$ cat src/rtl/arm7tdmi_ifetch_bridge.sv
// arm7tdmi_ifetch_bridge: turns a held fetch request into one registered word read on the instruction bus.
// Optional one-word line buffer enabled by defining ARM7TDMI_IFETCH_LINEBUF_EN.
module arm7tdmi_ifetch_bridge #(
    parameter int TIMEOUT_CYCLES = 64,
    parameter int ADDR_W         = 32
) (
    input  logic              clk,
    input  logic              rst_n,
    input  logic              flush,
    input  logic [ADDR_W-1:0] imem_vaddr,
    input  logic              imem_req,
    input  logic              imem_write,
    input  logic [1:0]        imem_size,
    output logic [31:0]       imem_rdata,
    output logic              imem_ready,
    output logic              imem_abort,
    output logic [ADDR_W-1:0] bus_addr,
    output logic              bus_req,
    input  logic [31:0]       bus_rdata,
    input  logic              bus_ack,
    input  logic              bus_err,
    output logic              busy
);
    typedef enum logic [2:0] {IDLE, REQ, RESP, ABORT_RESP, DISCARD} state_t;
    localparam int CW = TIMEOUT_CYCLES > 0 ? $clog2(TIMEOUT_CYCLES + 1) : 1;
    localparam logic [CW-1:0] CNT_LAST = CW'(TIMEOUT_CYCLES > 0 ? TIMEOUT_CYCLES - 1 : 0);

    state_t            state_q, state_d;
    logic [CW-1:0]     cnt_q, cnt_d;
    logic              bus_req_q, bus_req_d;
    logic [ADDR_W-1:0] bus_addr_q, bus_addr_d;
    logic [31:0]       rdata_q, rdata_d;
    logic              ready_q, ready_d;
    logic              abort_q, abort_d;
    logic              legal;
    logic              timeout_hit;
`ifdef ARM7TDMI_IFETCH_LINEBUF_EN
    logic              lb_valid_q, lb_valid_d;
    logic [ADDR_W-3:0] lb_addr_q, lb_addr_d;
    logic [31:0]       lb_data_q, lb_data_d;
`endif

    assign legal       = imem_req && !imem_write && imem_size == 2'b10;
    assign timeout_hit = TIMEOUT_CYCLES != 0 && cnt_q == CNT_LAST;

    always_comb begin
        state_d    = state_q;
        cnt_d      = cnt_q;
        bus_req_d  = bus_req_q;
        bus_addr_d = bus_addr_q;
        rdata_d    = rdata_q;
        ready_d    = 1'b0;
        abort_d    = 1'b0;
`ifdef ARM7TDMI_IFETCH_LINEBUF_EN
        lb_valid_d = lb_valid_q;
        lb_addr_d  = lb_addr_q;
        lb_data_d  = lb_data_q;
`endif
        case (state_q)
            IDLE: begin
                if (imem_req && !legal) begin
                    state_d = ABORT_RESP;
                    abort_d = 1'b1;
                end else if (legal && !flush) begin
`ifdef ARM7TDMI_IFETCH_LINEBUF_EN
                    if (lb_valid_q && lb_addr_q == imem_vaddr[ADDR_W-1:2]) begin
                        state_d = RESP;
                        ready_d = 1'b1;
                        rdata_d = lb_data_q;
                    end else begin
                        state_d    = REQ;
                        bus_req_d  = 1'b1;
                        bus_addr_d = imem_vaddr & ~ADDR_W'(3);
                        cnt_d      = '0;
                    end
`else
                    state_d    = REQ;
                    bus_req_d  = 1'b1;
                    bus_addr_d = imem_vaddr & ~ADDR_W'(3);
                    cnt_d      = '0;
`endif
                end
            end
            REQ: begin
                cnt_d = cnt_q + CW'(1);
                // A flush that coincides with the bus response consumes it here instead of waiting in DISCARD
                if (flush) begin
                    state_d   = (bus_ack || bus_err) ? IDLE : DISCARD;
                    bus_req_d = !(bus_ack || bus_err);
                end else if (bus_err) begin
                    state_d   = ABORT_RESP;
                    abort_d   = 1'b1;
                    bus_req_d = 1'b0;
                end else if (bus_ack) begin
                    state_d   = RESP;
                    ready_d   = 1'b1;
                    rdata_d   = bus_rdata;
                    bus_req_d = 1'b0;
`ifdef ARM7TDMI_IFETCH_LINEBUF_EN
                    lb_valid_d = 1'b1;
                    lb_addr_d  = bus_addr_q[ADDR_W-1:2];
                    lb_data_d  = bus_rdata;
`endif
                end else if (timeout_hit) begin
                    state_d = DISCARD;
                    abort_d = 1'b1;
`ifdef ARM7TDMI_IFETCH_LINEBUF_EN
                    lb_valid_d = 1'b0;
`endif
                end
            end
            RESP, ABORT_RESP: state_d = IDLE;
            DISCARD: begin
                if (bus_ack || bus_err) begin
                    state_d   = IDLE;
                    bus_req_d = 1'b0;
                end
            end
            default: state_d = IDLE;
        endcase
`ifdef ARM7TDMI_IFETCH_LINEBUF_EN
        if (flush || (bus_req_q && bus_err)) lb_valid_d = 1'b0;
`endif
    end

    always_ff @(posedge clk or negedge rst_n) begin
        if (!rst_n) begin
            state_q    <= IDLE;
            cnt_q      <= '0;
            bus_req_q  <= 1'b0;
            bus_addr_q <= '0;
            rdata_q    <= '0;
            ready_q    <= 1'b0;
            abort_q    <= 1'b0;
`ifdef ARM7TDMI_IFETCH_LINEBUF_EN
            lb_valid_q <= 1'b0;
            lb_addr_q  <= '0;
            lb_data_q  <= '0;
`endif
        end else begin
            state_q    <= state_d;
            cnt_q      <= cnt_d;
            bus_req_q  <= bus_req_d;
            bus_addr_q <= bus_addr_d;
            rdata_q    <= rdata_d;
            ready_q    <= ready_d;
            abort_q    <= abort_d;
`ifdef ARM7TDMI_IFETCH_LINEBUF_EN
            lb_valid_q <= lb_valid_d;
            lb_addr_q  <= lb_addr_d;
            lb_data_q  <= lb_data_d;
`endif
        end
    end

    // A flush arriving in the pulse cycle itself must still squash it, so it gates the registered pulse
    assign imem_ready = ready_q && !flush;
    assign imem_abort = abort_q && !flush;
    assign imem_rdata = rdata_q;
    assign bus_req    = bus_req_q;
    assign bus_addr   = bus_addr_q;
    assign busy       = state_q != IDLE;
endmodule
$ cat config.mk
export PLATFORM = ihp-sg13g2
export DESIGN_NAME = arm7tdmi_ifetch_bridge
export DESIGN_NICKNAME = d
export VERILOG_FILES = /design/src/rtl/arm7tdmi_ifetch_bridge.sv
export SDC_FILE = /design/constraint.sdc
export NUM_CORES = 1
export LEC_CHECK = 0
export CELL_PAD_IN_SITES_DETAIL_PLACEMENT = 1
export CELL_PAD_IN_SITES_GLOBAL_PLACEMENT = 1
export CORE_UTILIZATION = 49
export CTS_CLUSTER_DIAMETER = 100
export CTS_CLUSTER_SIZE = 8
export DETAILED_ROUTE_END_ITERATION = 8
export DONT_BUFFER_PORTS = 1
export HOLD_SLACK_MARGIN = 0.03
export PLACE_DENSITY = 0.93
export REMOVE_ABC_BUFFERS = 1
export SLEW_MARGIN = 20
export SYNTH_ARGS = -nofsm -noshare
export SYNTH_HDL_FRONTEND = slang
export SYNTH_SLANG_ARGS = --single-unit
$ cat constraint.sdc
create_clock -name clk -period 1.7 [get_ports clk]
set_clock_uncertainty 0.1 [all_clocks]
set_input_delay 0.255 -clock clk [delete_from_list [all_inputs] [get_ports clk]]
set_output_delay 0.255 -clock clk [all_outputs]
set_load 0.005 [all_outputs]
==> out/results.txt <==
Final Max Slew Viols = 0
Yosys cell types = 25
Metal2 usage in global routing = 0.241
Clk slew on worst S/H paths = 0.03 ns
Hold Slack = 0.0772 ns
I/O pin total = 141
Failing checks = fanout limit
Taps Inserted = 0
R2r setup slk = 0.1 ns
Crit path DAT = 1.71 ns
DRT Pass-1 Iters = 4
Vias per Instance = 6.46
Metal4 usage = 0.00138
RSZ-0062 raised after global routing = false
Post-synthesis xor/xnor area fraction = 0
Worst setup EP type = flop
Metal3 usage = 0.143
Simple-Gate Fraction of Synth Area = 0.0711
Filler Cell Count = 547
Number of global-route vias before repair = 2273
CP max FO = 6
Fraction of layout cells with a size suffix above 1 = 0.0857
Power per cell area = 826 nW/µm²
Via count = 2035
Setup crit start kind = flop
Mux contribution to synthesized area = 0.213
Area of the die = 20200 µm²
Crit-path slowest cell = dlygate4sd3_1
WL/cell = 42.8 µm
Commonest non-fill, non-tap cell in the layout = dfrbpq_1
First-pass GRT wire length = 19.7 mm
Largest family of logic cells by synthesized area = multiplexers
Htree depth = 4
Synth Cell Area = 5620 µm²
Cell family with most CP delay = buffers and inverters
DRC = 0
TritonCTS Buffers = 17
Clock Tree Root = buf_4
Max VDD drop = 7220 µV
Avg Cell Area, Syn = 26.0 µm²
GRT overflow = 0
Hold Crit Class = in2reg
DRT antenna net count = 0
Die Span X = 142 µm
Commonest non-fill, non-tap cells in the layout = dfrbpq_1 (75), dlygate4sd3_1 (70), mux2_1 (66)
Fmax = 624 MHz
Post-synthesis compound-gate area fraction = 0.0330
WS Path Type = reg2reg
Mapped Cells = 216
Clk sink count = 75
Core region area = 10900 µm²
Initial drt markers = 116
Relative slew slack = 0.890
Initial antenna violation count = 0
Post-synthesis sequential area ratio = 0.654
Final hold violation count = 0
Final setup vio count = 0
Routability congestion estimate from global placement = 0.570
HPWL after DPL = 7.80 mm
Yosys reg bits = 75
GRT Max-Usage Layer = Metal2
Initial Utilization = 0.516
Crit-path cells = nor3_2 > nand2_2 > a21oi_1 > dlygate4sd3_1 > a21o_1 > dlygate4sd3_1
Crit-path most repeated cell = dlygate4sd3_1
Worst path required time = 1.81 ns
Critical path buffers and inverters = 2
Sum Neg Setup Slack = 0 ns
Max Buffers Root-to-Sink = 2
Synth warn = 1
Worst-Margin Slew = 0.276 ns
Height of the die = 142 µm
Critical Path Max Stage Delay = 0.39 ns
Max-fanout violation count = 2
Antenna diodes = 0
Num rows = 27
Largest net degree at the start of global routing = 76
Clock Latency Late Sink = 0.33 ns
Period utilization = 0.942
Status = complete, but fails checks
Area grow syn2layout = 29.2%
Maxcap violations = 0
Tmin final = 1.60 ns
Final nets = 385
CTS tree = done
Wirelength, routed = 13.5 mm
Static Leak = 271 nW
GRT Total Usage = 0.0934
IO Port Bufs = 0
==> stage by stage <==
step | total power, mW | cell area (µm²) | setup WS [ns] | utilization | instances
global route | 6.25 | 7250 | 0.0135 | 0.667 | 315
finish | 5.99 | 7250 | 0.0979 | 0.667 | 315
floorplan | 4.31 | 5490 | -0.836 | - | 206
CTS | 5.89 | 7180 | 0.0589 | 0.660 | 312
detailed placement | 4.59 | 5620 | 0.210 | 0.517 | 220
global placement | 4.54 | 5620 | 0.277 | 0.517 | 220
==> sequential cells by signal (all words and copies together) (netlist names) <==
| name | count |
|---|---|
| imem_rdata | 32 |
| bus_addr | 30 |
| cnt_q | 7 |
| state_q | 3 |
| abort_q | 1 |
| bus_req | 1 |
| ready_q | 1 |
==> final cells by class <==
cell class,count,area [µm²],area share
timing repair buffer,87,1330,0.184
tie,2,14.5,0.00200
clock inverter,5,27.2,0.00375
inverter,4,21.8,0.00300
sequential,75,3670,0.507
multi-input combinational,125,1790,0.247
clock buffer,17,392,0.0540
==> cell families after synthesis <==
logic type / count (synthesis)
mux: 66
buf+inv: 15
compound gates: 18
simple gates: 41
other cells: 1
flops: 75
==> layer usage <==
layer   vias up  wire length [µm]
Metal5        -                 0
Metal4        0                21
Metal3       11              5970
Metal2     1004              7510
Metal1     1020                 -
==> cell usage after synthesis <==
cell type / instances / area (µm²)
nand2b_2: 1 / 14.5
tielo: 1 / 7.26
nand3_1: 7 / 63.5
a21oi_1: 5 / 45.4
a21o_1: 6 / 76.2
nand2b_1: 3 / 27.2
or2_1: 1 / 9.07
inv_1: 4 / 21.8
nand3b_1: 2 / 25.4
and2_1: 2 / 18.1
buf_2: 1 / 9.07
nor3_1: 8 / 72.6
nand2_1: 4 / 29.0
or3_1: 1 / 12.7
mux2_1: 66 / 1200
o21ai_1: 7 / 63.5
nand4_1: 1 / 10.9
nor2_1: 3 / 21.8
nor4_2: 1 / 21.8
nor2b_2: 1 / 12.7
dfrbpq_1: 75 / 3670
buf_8: 3 / 70.8
nor2b_1: 5 / 45.4
and4_1: 1 / 14.5
buf_1: 7 / 50.8
==> worst reg2reg max path: cells and delay by family, from the launching register on <==
family	cells	stage delay (ns)
AO/OA/AOI/OAI	2	0.17
buffers and inverters	2	0.75
flip-flops	1	0.24
AND/OR/NAND/NOR	2	0.23
==> path summary, 6_finish.rpt <==
path,start,to,cells past startpoint
hold / removal,imem_req,bus_req,3
max in group asynchronous,rst_n,bus_addr[27],1
hold reg to reg,imem_rdata[7],imem_rdata[7],1
setup / recovery,state_q[2],state_q[0],6
min in group asynchronous,rst_n,imem_rdata[11],1
setup reg to reg,state_q[2],state_q[0],6
==> power by group <==
| part | internal [mW] | switching, mW |
|---|---|---|
| logic | 0.576 | 0.293 |
| registers | 3.48 | 0.460 |
| clock network | 0.717 | 0.466 |
==> repair_timing <==
item	4_1_cts	5_1_grt
endpoints found under the hold margin	141	75
setup buffers	0	2
endpoints found under the setup margin	0	1
hold buffers	70	1
resized for setup	0	2
(Power assumes the default switching activity.)
